===== config.mk =====
export PLATFORM = ihp-sg13g2
export DESIGN_NAME = pcm_envelope_decim
export DESIGN_NICKNAME = d
export VERILOG_FILES = /design/src/rtl/pcm_envelope_decim.sv
export SDC_FILE = /design/constraint.sdc
export NUM_CORES = 1
export LEC_CHECK = 0
export BUFFER_PORTS_ARGS = -buffer_cell sg13g2_buf_2
export CELL_PAD_IN_SITES_DETAIL_PLACEMENT = 0
export CELL_PAD_IN_SITES_GLOBAL_PLACEMENT = 1
export CORE_MARGIN = 20
export CORE_UTILIZATION = 34
export DETAILED_ROUTE_END_ITERATION = 12
export GPL_TIMING_DRIVEN = 0
export PLACE_DENSITY = 0.59
export SYNTH_ARGS = -nofsm -noshare
export SYNTH_HDL_FRONTEND = slang
export SYNTH_SLANG_ARGS = --single-unit

===== constraint.sdc =====
create_clock -name pcm_clk -period 3.65 [get_ports pcm_clk]
set_input_delay 0.365 -clock pcm_clk [delete_from_list [all_inputs] [get_ports pcm_clk]]
set_output_delay 0.365 -clock pcm_clk [all_outputs]
set_load 0.1 [all_outputs]

===== src/rtl/pcm_envelope_decim.sv =====
// pcm_envelope_decim: per-lane PCM envelope detector and power-of-two
// decimator. Each lane averages |x| over 2^shift_q accepted samples and
// presents the truncated mean on a valid/ready output register.
module pcm_envelope_decim #(
  parameter int CHANNEL   = 3,
  parameter int MAX_SHIFT = 8
) (
  input  logic                    pcm_clk,
  input  logic                    rst_n,
  input  logic                    en,
  input  logic                    cfg_load,
  input  logic [3:0]              dec_shift,
  input  logic [CHANNEL-1:0]      pcm_in_valid,
  output logic [CHANNEL-1:0]      pcm_in_ready,
  input  logic [16*CHANNEL-1:0]   pcm_in,
  output logic [CHANNEL-1:0]      pcm_out_valid,
  input  logic [CHANNEL-1:0]      pcm_out_ready,
  output logic [16*CHANNEL-1:0]   pcm_out
);

  // Accumulator holds up to 2^MAX_SHIFT magnitudes of 15 bits without overflow.
  localparam int         ACC_W       = 15 + MAX_SHIFT;
  localparam logic [3:0] MAX_SHIFT_C = 4'(MAX_SHIFT);

  logic [3:0]           shift_q;
  logic [3:0]           shift_d;
  logic [MAX_SHIFT:0]   group_pow;
  logic [MAX_SHIFT-1:0] group_last;
  logic                 clear_acc;

  // Clamp the requested decimation on cfg_load and derive the last-sample count.
  always_comb begin
    shift_d = shift_q;
    if (cfg_load) begin
      shift_d = (dec_shift > MAX_SHIFT_C) ? MAX_SHIFT_C : dec_shift;
    end
    group_pow  = {{MAX_SHIFT{1'b0}}, 1'b1} << shift_q;
    group_last = MAX_SHIFT'(group_pow - 1'b1);
    clear_acc  = cfg_load | ~en;
  end

  // Decimation setting register.
  always_ff @(posedge pcm_clk or negedge rst_n) begin
    if (!rst_n) begin
      shift_q <= 4'd0;
    end else begin
      shift_q <= shift_d;
    end
  end

  genvar gi;
  generate
    for (gi = 0; gi < CHANNEL; gi++) begin : g_lane
      logic signed [15:0]   x;
      logic [14:0]          mag;
      logic [ACC_W-1:0]     sum;
      logic [ACC_W-1:0]     acc_q, acc_d;
      logic [MAX_SHIFT-1:0] cnt_q, cnt_d;
      logic [15:0]          out_q, out_d;
      logic                 ov_q, ov_d;
      logic                 accept;

      // Ready is combinational so it tracks en/cfg_load even while in reset.
      assign pcm_in_ready[gi]          = en & ~cfg_load & (~ov_q | pcm_out_ready[gi]);
      assign pcm_out_valid[gi]         = ov_q;
      assign pcm_out[16*gi +: 16]      = out_q;

      // Magnitude, accumulation and output-register update for this lane.
      always_comb begin
        x      = pcm_in[16*gi +: 16];
        accept = pcm_in_valid[gi] & pcm_in_ready[gi];
        if (x == 16'sh8000) begin
          mag = 15'h7fff;
        end else if (x[15]) begin
          mag = 15'(~x[14:0]) + 15'd1;
        end else begin
          mag = x[14:0];
        end
        sum   = acc_q + ACC_W'(mag);
        acc_d = acc_q;
        cnt_d = cnt_q;
        out_d = out_q;
        ov_d  = ov_q;
        if (ov_q && pcm_out_ready[gi]) begin
          ov_d = 1'b0;
        end
        if (clear_acc) begin
          acc_d = '0;
          cnt_d = '0;
        end else if (accept) begin
          if (cnt_q == group_last) begin
            // Mean of the group is < 2^15, so the top output bit is always 0.
            out_d = 16'(sum >> shift_q) & 16'h7fff;
            ov_d  = 1'b1;
            acc_d = '0;
            cnt_d = '0;
          end else begin
            acc_d = sum;
            cnt_d = cnt_q + MAX_SHIFT'(1);
          end
        end
      end

      // Lane state; reset discards any partial group and pending output.
      always_ff @(posedge pcm_clk or negedge rst_n) begin
        if (!rst_n) begin
          acc_q <= '0;
          cnt_q <= '0;
          out_q <= '0;
          ov_q  <= 1'b0;
        end else begin
          acc_q <= acc_d;
          cnt_q <= cnt_d;
          out_q <= out_d;
          ov_q  <= ov_d;
        end
      end
    end
  endgenerate

endmodule


==> results of run 1 <==
-- what timing repair did --
action / in CTS / in global routing
setup endpoints to repair: 15 / 39
pin swaps: 1 / 13
resized for setup: 6 / 17
setup buffers: 2 / 15
-- metal layers --
metal,share of wire,vias to the layer above,global-route usage
Metal1,-,9956,-
Metal2,0.50,9517,0.2555
Metal3,0.45,631,0.1741
Metal4,0.047,8,0.005082
Metal5,0.00053,-,0
-- worst paths after layout --
check | from | to | depth (start not counted)
min reg2reg | g_lane[0].out_q[8]$_DFFE_PN0P_ | g_lane[0].out_q[8]$_DFFE_PN0P_ | 2
min | dec_shift[2] | shift_q[2]$_DFFE_PN0P_ | 3
max reg2reg | shift_q[0]$_DFFE_PN0P_ | g_lane[2].out_q[3]$_DFFE_PN0P_ | 14
min in group asynchronous | rst_n | g_lane[1].acc_q[19]$_DFFE_PN0P_ | 3
max | pcm_in[47] | g_lane[2].out_q[3]$_DFFE_PN0P_ | 21
max in group asynchronous | rst_n | g_lane[0].acc_q[20]$_DFFE_PN0P_ | 6
-- state kept, by name, summed over array words and instances, names as in the netlist --
name / count
g_lane.acc_q: 69
g_lane.out_q: 45
shift_q: 4
g_lane.cnt_q: 24
g_lane.ov_q: 3
-- worst min-delay path: cells and delay by family --
family	cells	cell delay [ns]
and+or+nand+nor	1	0.04
buffers and inverters	1	0.06
AOI/OAI and AO/OA	1	0.04
-- cells by family (layout without fill, tap and decap cells) --
| group | count (synthesis) | after routing | share of synthesized area |
|---|---|---|---|
| buf+inv | 534 | 856 | 0.1322 |
| other cells | 1 | 3 | 0.0002262 |
| xor+xnor | 128 | 128 | 0.05791 |
| simple gates | 1071 | 1071 | 0.2996 |
| mux | 95 | 95 | 0.06430 |
| flops | 145 | 145 | 0.2214 |
| compound gates | 697 | 697 | 0.2244 |
-- stage by stage --
step                cells  hold slack, ns  utilization  power (mW)  setup TNS [ns]
global route         2995          0.2201       0.3935       7.436         -0.1242
floorplan            2673          0.2721            -       3.821               0
detailed placement   2914          0.2854       0.3663       4.441          -9.082
finish               2995          0.2552       0.3935       7.172               0
global placement     2742          0.2836       0.3528       4.384        -0.05279
CTS                  2980          0.2105       0.3915       7.163               0
-- synthesized netlist by cell type (2+ instances only) --
cell type and number:
o21ai_1 282, buf_1 266, nor2_1 244, nand2_1 229
a21oi_1 176, dfrbpq_1 145, inv_1 138, a22oi_1 91
xnor2_1 91, nor3_1 90, a221oi_1 87, nand3_1 84
buf_2 78, mux2_1 78, and2_1 72, nand2b_1 54
nand4_1 53, a21o_1 51, nor2b_1 47, or2_1 43
buf_4 40, xor2_1 37, nor4_1 32, and3_1 24
or3_1 23, and4_1 21, or4_1 19, mux4_1 17
nand3b_1 16, nor4_2 10, a21oi_2 9, buf_8 9
nand2_2 6, inv_2 2, nor2_2 2
-- power breakdown --
group | internal [mW] | total, mW | switching [mW]
combinational | 0.690 | 2.07 | 1.38
sequential | 2.32 | 2.39 | 0.0717
clock | 1.96 | 2.71 | 0.753
total | 4.97 | 7.17 | 2.20
-- layout make-up --
type | count | area (µm²)
fillers | 6119 | 56250
plain buffers | 394 | 3476
clock inverters | 15 | 81.65
clock buffers | 49 | 2223
repair buffers | 258 | 2038
flip-flops and latches | 145 | 7103
tie cells | 3 | 21.77
multi-input cells | 1991 | 20790
inverters | 140 | 765.7
==> results.sh, run 1 <==
export IMPL_ys_seq_elements=145
export IMPL_worst_slew_pin_slew_ns=0.6461
export IMPL_tritoncts="built"
export IMPL_placementRows=80
export IMPL_ys_warn_count=1
export IMPL_slowest_delay_ns=0.28
export IMPL_via_per_inst=6.715
export IMPL_placed_cell_area_mm2=0.03397
export IMPL_clk_path_buf_depth=3
export IMPL_taps=0
export IMPL_cpMostUsedCell="o21ai_1"
export IMPL_rsz0062_at_grt="true"
export IMPL_start_util=0.3459
export IMPL_setup_viol=0
export IMPL_die_w_um=347.2
export IMPL_cp_cell_sequence="buf_2 -> buf_2 -> buf_8 -> buf_1 -> o21ai_1 -> xor2_1 -> buf_8 -> buf_1 -> o21ai_1 -> a221oi_1 -> nand4_1 -> o21ai_1 -> buf_4 -> a21oi_2 -> o21ai_1 -> xor2_1 -> a21o_2 -> buf_8 -> mux4_1 -> o21ai_1 -> mux2_1"
export IMPL_cts_buffers=49
export IMPL_portBuffers=69
export IMPL_cp_max_fo=8
export IMPL_gp_congestion=0.5043
export IMPL_wl_per_cell_um=33.70
export IMPL_metal2_length_um=50560
export IMPL_min_path_type="input pin to register"
export IMPL_cts_root_buf="buf_16"
export IMPL_ys_top_cells_by_area="dfrbpq_1 22%, o21ai_1 8.0%, buf_1 6.0%"
export IMPL_hold_violations=0
export IMPL_insertion_delay_ns=0.30
export IMPL_wl_metal3_um=45570
export IMPL_critPathKind="input pin to register"
export IMPL_finalMaxSlewViolations=0
export IMPL_synth_top_cell_area_share=0.2214
export IMPL_dieArea_mm2=0.1205
export IMPL_cp_slowest_cell="o21ai_1"
export IMPL_vdd_drop_max_mv=6.411
export IMPL_htree_levels=5
export IMPL_dr_total_vias=20112
export IMPL_first_pass_iters=5
export IMPL_grt_usage=0.1066
export IMPL_grt_max_degree=17
export IMPL_netlist_area_mm2=0.03209
export IMPL_violations="fanout limit"
export IMPL_cts_sinks=145
export IMPL_die_h_um=347.2
export IMPL_max_freq_mhz=281.9
export IMPL_yosysSeqAreaShare=0.2214
export IMPL_final_cell_mix="436 x buf_1, 282 x o21ai_1, 242 x nor2_1"
export IMPL_cp_start_kind="input pin"
export IMPL_arrival_ns=3.72
export IMPL_wl_metal4_um=4751
export IMPL_layout_cells_most_common="buf_1"
export IMPL_place_ws_ns=-0.5347
export IMPL_synth_distinct_cells=40
export IMPL_ys_dominant_reg_cell="dfrbpq_1"
export IMPL_routed_wl_um=100900
export IMPL_drv_fanout=1
export IMPL_hold_buffers=0
export IMPL_yosysTopAreaCell="dfrbpq_1"
export IMPL_run_status="finished, violations left"
export IMPL_io_pins=116
export IMPL_detail_route_antenna_nets=0
export IMPL_diodes=0
export IMPL_place_hpwl_um=82610
export IMPL_finalNetCount=3044
export IMPL_r2r_setup_slack_ns=0.16
export IMPL_skew_ns=0.006952
export IMPL_antenna_found_initial=0
export IMPL_slew_headroom=0.7423
export IMPL_final_period_utilization=0.9717
export IMPL_power_density_mw_per_mm2=196.5
export IMPL_post_route_cells_drive_above_1_share=0.1015
export IMPL_core_area_mm2=0.09275
export IMPL_p_leak_nw=3676
export IMPL_finish_instance_area_mm2=0.03650
export IMPL_end_kind="register"
export IMPL_fin_crit_ns=3.547
export IMPL_layout_setup_ws_ns=0.1032
export IMPL_crit_required_ns=3.82
export IMPL_drc=0
export IMPL_grt_pass1_vias=19728
export IMPL_path_clk_slew_ns=0.02
export IMPL_crit_buf_inv=8
export IMPL_dr_first_iter_drc_count=1439
export IMPL_maxCapViolCount=0
export IMPL_areaGrowthSynthToFinish_pct=13.76
export IMPL_synth_cells=2671
export IMPL_post_synth_cell_area_avg_um2=12.01
export IMPL_grt_pass1_wl_um=149100
export IMPL_grt_overflow_total=0
export IMPL_critPathTopFamily="compound AO/OA/AOI/OAI gates"
No activity file was read; power rests on OpenSTA's default activity.
==> inputs of run 2 (changes only) <==
--- a/config.mk
+++ b/config.mk
@@ -9,10 +9,10 @@
 export CELL_PAD_IN_SITES_DETAIL_PLACEMENT = 0
 export CELL_PAD_IN_SITES_GLOBAL_PLACEMENT = 1
 export CORE_MARGIN = 20
-export CORE_UTILIZATION = 34
+export CORE_UTILIZATION = 49
 export DETAILED_ROUTE_END_ITERATION = 12
 export GPL_TIMING_DRIVEN = 0
-export PLACE_DENSITY = 0.59
+export PLACE_DENSITY = 0.82
 export SYNTH_ARGS = -nofsm -noshare
 export SYNTH_HDL_FRONTEND = slang
 export SYNTH_SLANG_ARGS = --single-unit
==> results.sh, run 2 (same netlist as run 1, synthesis figures left out) <==
export IMPL_run_status="finished, violations left"
export IMPL_violations="fanout limit"
export IMPL_final_cell_mix="429 x buf_1, 282 x o21ai_1, 243 x nor2_1"
export IMPL_grt_usage=0.1338
export IMPL_end_kind="register"
export IMPL_grt_pass1_vias=19663
export IMPL_cts_sinks=145
export IMPL_post_route_cells_drive_above_1_share=0.09832
export IMPL_multi_input_area_mm2=0.02077
export IMPL_setup_viol=0
export IMPL_reg2reg_depth=16
export IMPL_dr_total_vias=20501
export IMPL_power_frac_comb=0.317
export IMPL_final_period_utilization=0.9409
export IMPL_regArea_mm2=0.007103
export IMPL_grtUsagemetal2=0.3297
export IMPL_use_metal3=0.2115
export IMPL_diodes=0
export IMPL_place_ws_ns=-0.5211
export IMPL_cp_max_fo=8
export IMPL_finalMaxSlewViolations=0
export IMPL_switching_share=0.3228
export IMPL_power_density_mw_per_mm2=178.9
export IMPL_layout_cells_most_common="buf_1"
export IMPL_worst_slew_pin_slew_ns=0.5773
export IMPL_critPathKind="input pin to register"
export IMPL_startpoint="pcm_in[13]"
export IMPL_insertion_delay_ns=0.38
export IMPL_p_total_mw=6.375
export IMPL_htree_levels=5
export IMPL_cp_slowest_cell="nor2_1"
export IMPL_n_fill_cell=3815
export IMPL_detail_route_antenna_nets=0
export IMPL_grt_pass1_wl_um=139400
export IMPL_dr_first_iter_drc_count=1677
export IMPL_r2r_setup_slack_ns=0.41
export IMPL_pwr_share_seq=0.374
export IMPL_first_pass_iters=5
export IMPL_layout_setup_ws_ns=0.2158
export IMPL_p_sw_mw=2.058
export IMPL_hold_buffers=0
export IMPL_grt_util_metal4=0.006364
export IMPL_tritoncts="built"
export IMPL_portBuffers=69
export IMPL_dieArea_mm2=0.08755
export IMPL_cp_start_kind="input pin"
export IMPL_crit_required_ns=3.91
export IMPL_start_util=0.5036
export IMPL_arrival_ns=3.69
export IMPL_place_hpwl_um=74250
export IMPL_min_path_type="input pin to register"
export IMPL_r2r_start="shift_q[0]$_DFFE_PN0P_"
export IMPL_drc=0
export IMPL_fin_crit_ns=3.434
export IMPL_top_register="g_lane.acc_q"
export IMPL_timing_rr_end="g_lane[1].out_q[6]$_DFFE_PN0P_"
export IMPL_grt_max_degree=17
export IMPL_p_leak_nw=1908
export IMPL_io_pins=116
export IMPL_areaGrowthSynthToFinish_pct=11.04
export IMPL_busiest_layer="Metal2"
export IMPL_taps=0
export IMPL_clk_path_buf_depth=3
export IMPL_via_per_inst=6.880
export IMPL_reg_largest_list="g_lane.acc_q: 69 flops, g_lane.out_q: 45 flops, g_lane.cnt_q: 24 flops"
export IMPL_path_clk_slew_ns=0.02
export IMPL_core_area_mm2=0.06371
export IMPL_die_w_um=295.9
export IMPL_slew_headroom=0.7698
export IMPL_largest_register_ff_count=69
export IMPL_cts_root_buf="buf_8"
export IMPL_drv_fanout=1
export IMPL_die_h_um=295.9
export IMPL_maxCapViolCount=0
export IMPL_finalNetCount=3029
export IMPL_clockPowerShare=0.309
export IMPL_endpoint="g_lane[0].out_q[11]$_DFFE_PN0P_"
export IMPL_rsz0062_at_grt="false"
export IMPL_cts_buffers=49
export IMPL_vdd_drop_max_mv=6.936
export IMPL_slowest_delay_ns=0.21
export IMPL_max_freq_mhz=291.2
export IMPL_skew_ns=0.01224
export IMPL_gp_congestion=0.5498
export IMPL_wl_per_cell_um=30.83
export IMPL_placementRows=66
export IMPL_internal_power_mw=4.315
export IMPL_routed_wl_um=91880
export IMPL_grt_overflow_total=0
export IMPL_antenna_found_initial=0
export IMPL_hold_violations=0
[run 2: cell count changes in the layout (fill, tap and decap cells not counted)]
cell and change:
nor4_2 -2, buf_8 +33, buf_16 -33, nor2_2 -1, nor4_1 +2, buf_4 -1
buf_2 -7, nor2_1 +1, buf_1 -7
[run 2: worst min path at each step]
| stage | cells after the start | end | startpoint |
|---|---|---|---|
| 6_report | 3 | shift_q[2]$_DFFE_PN0P_ | dec_shift[2] |
| 5_1_grt | 3 | shift_q[3]$_DFFE_PN0P_ | dec_shift[3] |
| 4_1_cts | 3 | shift_q[2]$_DFFE_PN0P_ | dec_shift[2] |
| 3_5_place_dp | 2 | g_lane[0].out_q[8]$_DFFE_PN0P_ | g_lane[0].out_q[8]$_DFFE_PN0P_ |
| 3_3_place_gp | 2 | g_lane[0].out_q[13]$_DFFE_PN0P_ | g_lane[0].out_q[13]$_DFFE_PN0P_ |
| 2_1_floorplan | 2 | g_lane[1].acc_q[8]$_DFFE_PN0P_ | g_lane[1].acc_q[8]$_DFFE_PN0P_ |
[run 2: what timing repair did]
item | in CTS | in global routing
endpoints found under the setup margin | 5 | 20
gates resized for setup | 2 | 12
gates cloned | 0 | 0
setup buffers | 0 | 4
pin swaps | 0 | 4
[run 2: worst max-delay path, delay by kind of cell]
kind	cells	cell delay (ns)
mux	2	0.29
compound gates	3	0.39
buf+inv	12	1.42
simple gates	9	1.22
[run 2: final cells by class]
class                      count  area share
tie                            3   0.0006111
clock buffer                  49     0.04222
inverter                     140     0.02149
sequential                   145      0.1994
timing repair buffer         243     0.05358
buffer                       394     0.09758
clock inverter                15    0.002292
multi-input combinational   1991      0.5829
[run 2: routing by layer]
| layer | part of all wire | vias up | routed length (µm) |
|---|---|---|---|
| Metal5 | 0.0026 | - | 242 |
| Metal4 | 0.072 | 25 | 6609 |
| Metal2 | 0.49 | 9580 | 44600 |
| Metal3 | 0.44 | 964 | 40430 |
| Metal1 | - | 9932 | - |
[run 2: power groups by stage]
stage	logic (mW)	registers, mW	clock network [mW]
2_1_floorplan	1.14	2.68	0
3_3_place_gp	1.90	2.41	0
3_5_place_dp	1.98	2.40	0
4_1_cts	1.99	2.39	1.96
5_1_grt	2.17	2.39	2.04
6_report	2.02	2.38	1.97
[run 2: stage by stage]
step / cell area, µm² / cells / utilization / setup TNS [ns] / hold WS [ns]
floorplan: 32100 / 2673 / - / 0 / 0.2721
global placement: 32730 / 2742 / 0.5137 / 0 / 0.2797
detailed placement: 33960 / 2912 / 0.5331 / -6.259 / 0.2898
CTS: 35550 / 2976 / 0.5580 / 0 / 0.1472
global route: 35630 / 2980 / 0.5592 / 0 / 0.1513
finish: 35630 / 2980 / 0.5592 / 0 / 0.1718
==> inputs of run 3 (changes only) <==
--- a/config.mk
+++ b/config.mk
@@ -12,7 +12,7 @@
 export CORE_UTILIZATION = 49
 export DETAILED_ROUTE_END_ITERATION = 12
 export GPL_TIMING_DRIVEN = 0
-export PLACE_DENSITY = 0.82
+export PLACE_DENSITY = 0.88
 export SYNTH_ARGS = -nofsm -noshare
 export SYNTH_HDL_FRONTEND = slang
 export SYNTH_SLANG_ARGS = --single-unit
==> results.sh, run 3 (same netlist as run 1, synthesis figures left out) <==
export IMPL_p_total_mw=6.344
export IMPL_end_kind="register"
export IMPL_final_cells=2979
export IMPL_diodes=0
export IMPL_critPathKind="input pin to register"
export IMPL_slew_headroom=0.7788
export IMPL_areaGrowthSynthToFinish_pct=10.98
export IMPL_multi_input_area_mm2=0.02076
export IMPL_placementRows=66
export IMPL_path_clk_slew_ns=0.03
export IMPL_grt_overflow_total=0
export IMPL_layout_cells_most_common="buf_1"
export IMPL_htree_levels=5
export IMPL_tritoncts="built"
export IMPL_p_leak_nw=1920
export IMPL_power_density_mw_per_mm2=178.2
export IMPL_worst_slew_pin_slew_ns=0.5545
export IMPL_layout_setup_ws_ns=0.1479
export IMPL_setup_viol=0
export IMPL_drv_fanout=1
export IMPL_insertion_delay_ns=0.39
export IMPL_cts_buffers=49
export IMPL_slowest_delay_ns=0.33
export IMPL_cp_cell_sequence="buf_2 -> buf_4 -> buf_1 -> nor4_2 -> buf_8 -> buf_1 -> nand3_1 -> a221oi_1 -> nand2_2 -> nand2_2 -> nand4_1 -> o21ai_1 -> buf_4 -> a21o_1 -> buf_4 -> a21oi_2 -> buf_4 -> mux2_1 -> a221oi_1 -> buf_2 -> nor2_1 -> a221oi_1 -> a21oi_1"
export IMPL_max_freq_mhz=285.5
export IMPL_die_h_um=295.9
export IMPL_r2r_start="shift_q[0]$_DFFE_PN0P_"
export IMPL_io_pins=116
export IMPL_final_period_utilization=0.9595
export IMPL_n_fill_cell=3775
export IMPL_final_util=0.5590
export IMPL_first_pass_iters=5
export IMPL_endpoint="g_lane[2].out_q[14]$_DFFE_PN0P_"
export IMPL_skew_ns=0.03185
export IMPL_dieArea_mm2=0.08755
export IMPL_regArea_mm2=0.007103
export IMPL_cpMostUsedCell="buf_4"
export IMPL_die_w_um=295.9
export IMPL_finalMaxSlewViolations=0
export IMPL_finalNetCount=3028
export IMPL_grt_pass1_wl_um=136600
export IMPL_grt_pass1_vias=19535
export IMPL_crit_required_ns=3.91
export IMPL_dr_total_vias=20763
export IMPL_arrival_ns=3.76
export IMPL_portBuffers=69
export IMPL_hold_violations=0
export IMPL_startpoint="pcm_in[32]"
export IMPL_hold_buffers=0
export IMPL_antenna_found_initial=0
export IMPL_cp_depth=23
export IMPL_timing_rr_end="g_lane[2].out_q[3]$_DFFE_PN0P_"
export IMPL_crit_buf_inv=9
export IMPL_timing_hold_ws_ns=0.1554
export IMPL_largest_register_ff_count=69
export IMPL_dr_first_iter_drc_count=1813
export IMPL_vdd_drop_max_mv=12.81
export IMPL_grt_usage=0.1301
export IMPL_routed_wl_um=90250
export IMPL_min_path_type="input pin to register"
export IMPL_maxCapViolCount=0
export IMPL_post_route_cells_drive_above_1_share=0.09735
export IMPL_grt_max_degree=17
export IMPL_cp_max_fo=8
export IMPL_rsz0062_at_grt="false"
export IMPL_reg_largest_list="g_lane.acc_q: 69 flops, g_lane.out_q: 45 flops, g_lane.cnt_q: 24 flops"
export IMPL_cp_start_kind="input pin"
export IMPL_top_register="g_lane.acc_q"
export IMPL_taps=0
export IMPL_gp_congestion=0.5529
export IMPL_dp_cells=2914
export IMPL_cts_root_buf="buf_8"
export IMPL_wl_per_cell_um=30.29
export IMPL_place_ws_ns=-0.4526
export IMPL_r2r_setup_slack_ns=0.31
export IMPL_drc=0
export IMPL_place_hpwl_um=73380
export IMPL_via_per_inst=6.970
export IMPL_violations="fanout limit"
export IMPL_run_status="finished, violations left"
export IMPL_core_area_mm2=0.06371
export IMPL_reg2reg_depth=15
export IMPL_clk_path_buf_depth=3
export IMPL_cts_sinks=145
export IMPL_detail_route_antenna_nets=0
export IMPL_start_util=0.5036
export IMPL_cp_slowest_cell="a221oi_1"
export IMPL_fin_crit_ns=3.502
export IMPL_critPathTopFamily="compound AO/OA/AOI/OAI gates"
export IMPL_final_cell_mix="430 x buf_1, 282 x o21ai_1, 243 x nor2_1"
-- run 3: changes by cell type in the layout (fill, tap and decap cells not counted) --
cell / previous run / this run
buf_2: 158 / 156
buf_1: 429 / 430
nor3_1: 89 / 90
nor3_2: 2 / 1
-- run 3: worst min path at each step --
stage	end	slack [ns]	from	cells after the start
finish	shift_q[2]$_DFFE_PN0P_	0.16	dec_shift[2]	3
global route	shift_q[3]$_DFFE_PN0P_	0.09	dec_shift[3]	3
CTS	shift_q[2]$_DFFE_PN0P_	0.14	dec_shift[2]	3
detailed placement	g_lane[0].out_q[13]$_DFFE_PN0P_	0.28	g_lane[0].out_q[13]$_DFFE_PN0P_	2
global placement	g_lane[0].out_q[13]$_DFFE_PN0P_	0.28	g_lane[0].out_q[13]$_DFFE_PN0P_	2
floorplan	g_lane[1].acc_q[8]$_DFFE_PN0P_	0.27	g_lane[1].acc_q[8]$_DFFE_PN0P_	2
-- run 3: repair_timing --
action,CTS,global route
pin swaps,0,3
setup buffers,0,1
resized for setup,2,10
setup endpoints to repair,3,20
-- run 3: power by group --
part           switching, mW  internal (mW)
combinational           1.34          0.683
sequential            0.0638           2.32
clock                  0.619           1.31
total                   2.03           4.31
-- run 3: layer usage --
| layer | global-route usage | part of all wire | wire length, µm |
|---|---|---|---|
| Metal3 | 0.2041 | 0.43 | 39080 |
| Metal5 | 0.0002716 | 0.0035 | 318 |
| Metal4 | 0.01433 | 0.092 | 8265 |
| Metal2 | 0.3146 | 0.47 | 42580 |
-- run 3: worst reg2reg max path, delay by kind of cell, from the launching register on --
| family | cells | stage delay (ns) |
|---|---|---|
| mux | 3 | 0.59 |
| compound gates | 1 | 0.15 |
| flops | 1 | 0.17 |
| buf+inv | 11 | 2.31 |
-- run 3: cell type report --
class | instances | share of cell area
repair buffers | 242 | 0.05330
inverters | 140 | 0.02150
plain buffers | 394 | 0.09763
flip-flops and latches | 145 | 0.1995
multi-input cells | 1991 | 0.5830
tie cells | 3 | 0.0006114
clock inverters | 15 | 0.002293
clock buffers | 49 | 0.04224
-- run 3: through the flow --
step	cell area, µm²	setup TNS [ns]
5_1_grt	35610	0
3_3_place_gp	32730	0
6_report	35610	0
4_1_cts	35560	0
2_1_floorplan	32100	0
3_5_place_dp	33970	-5.448
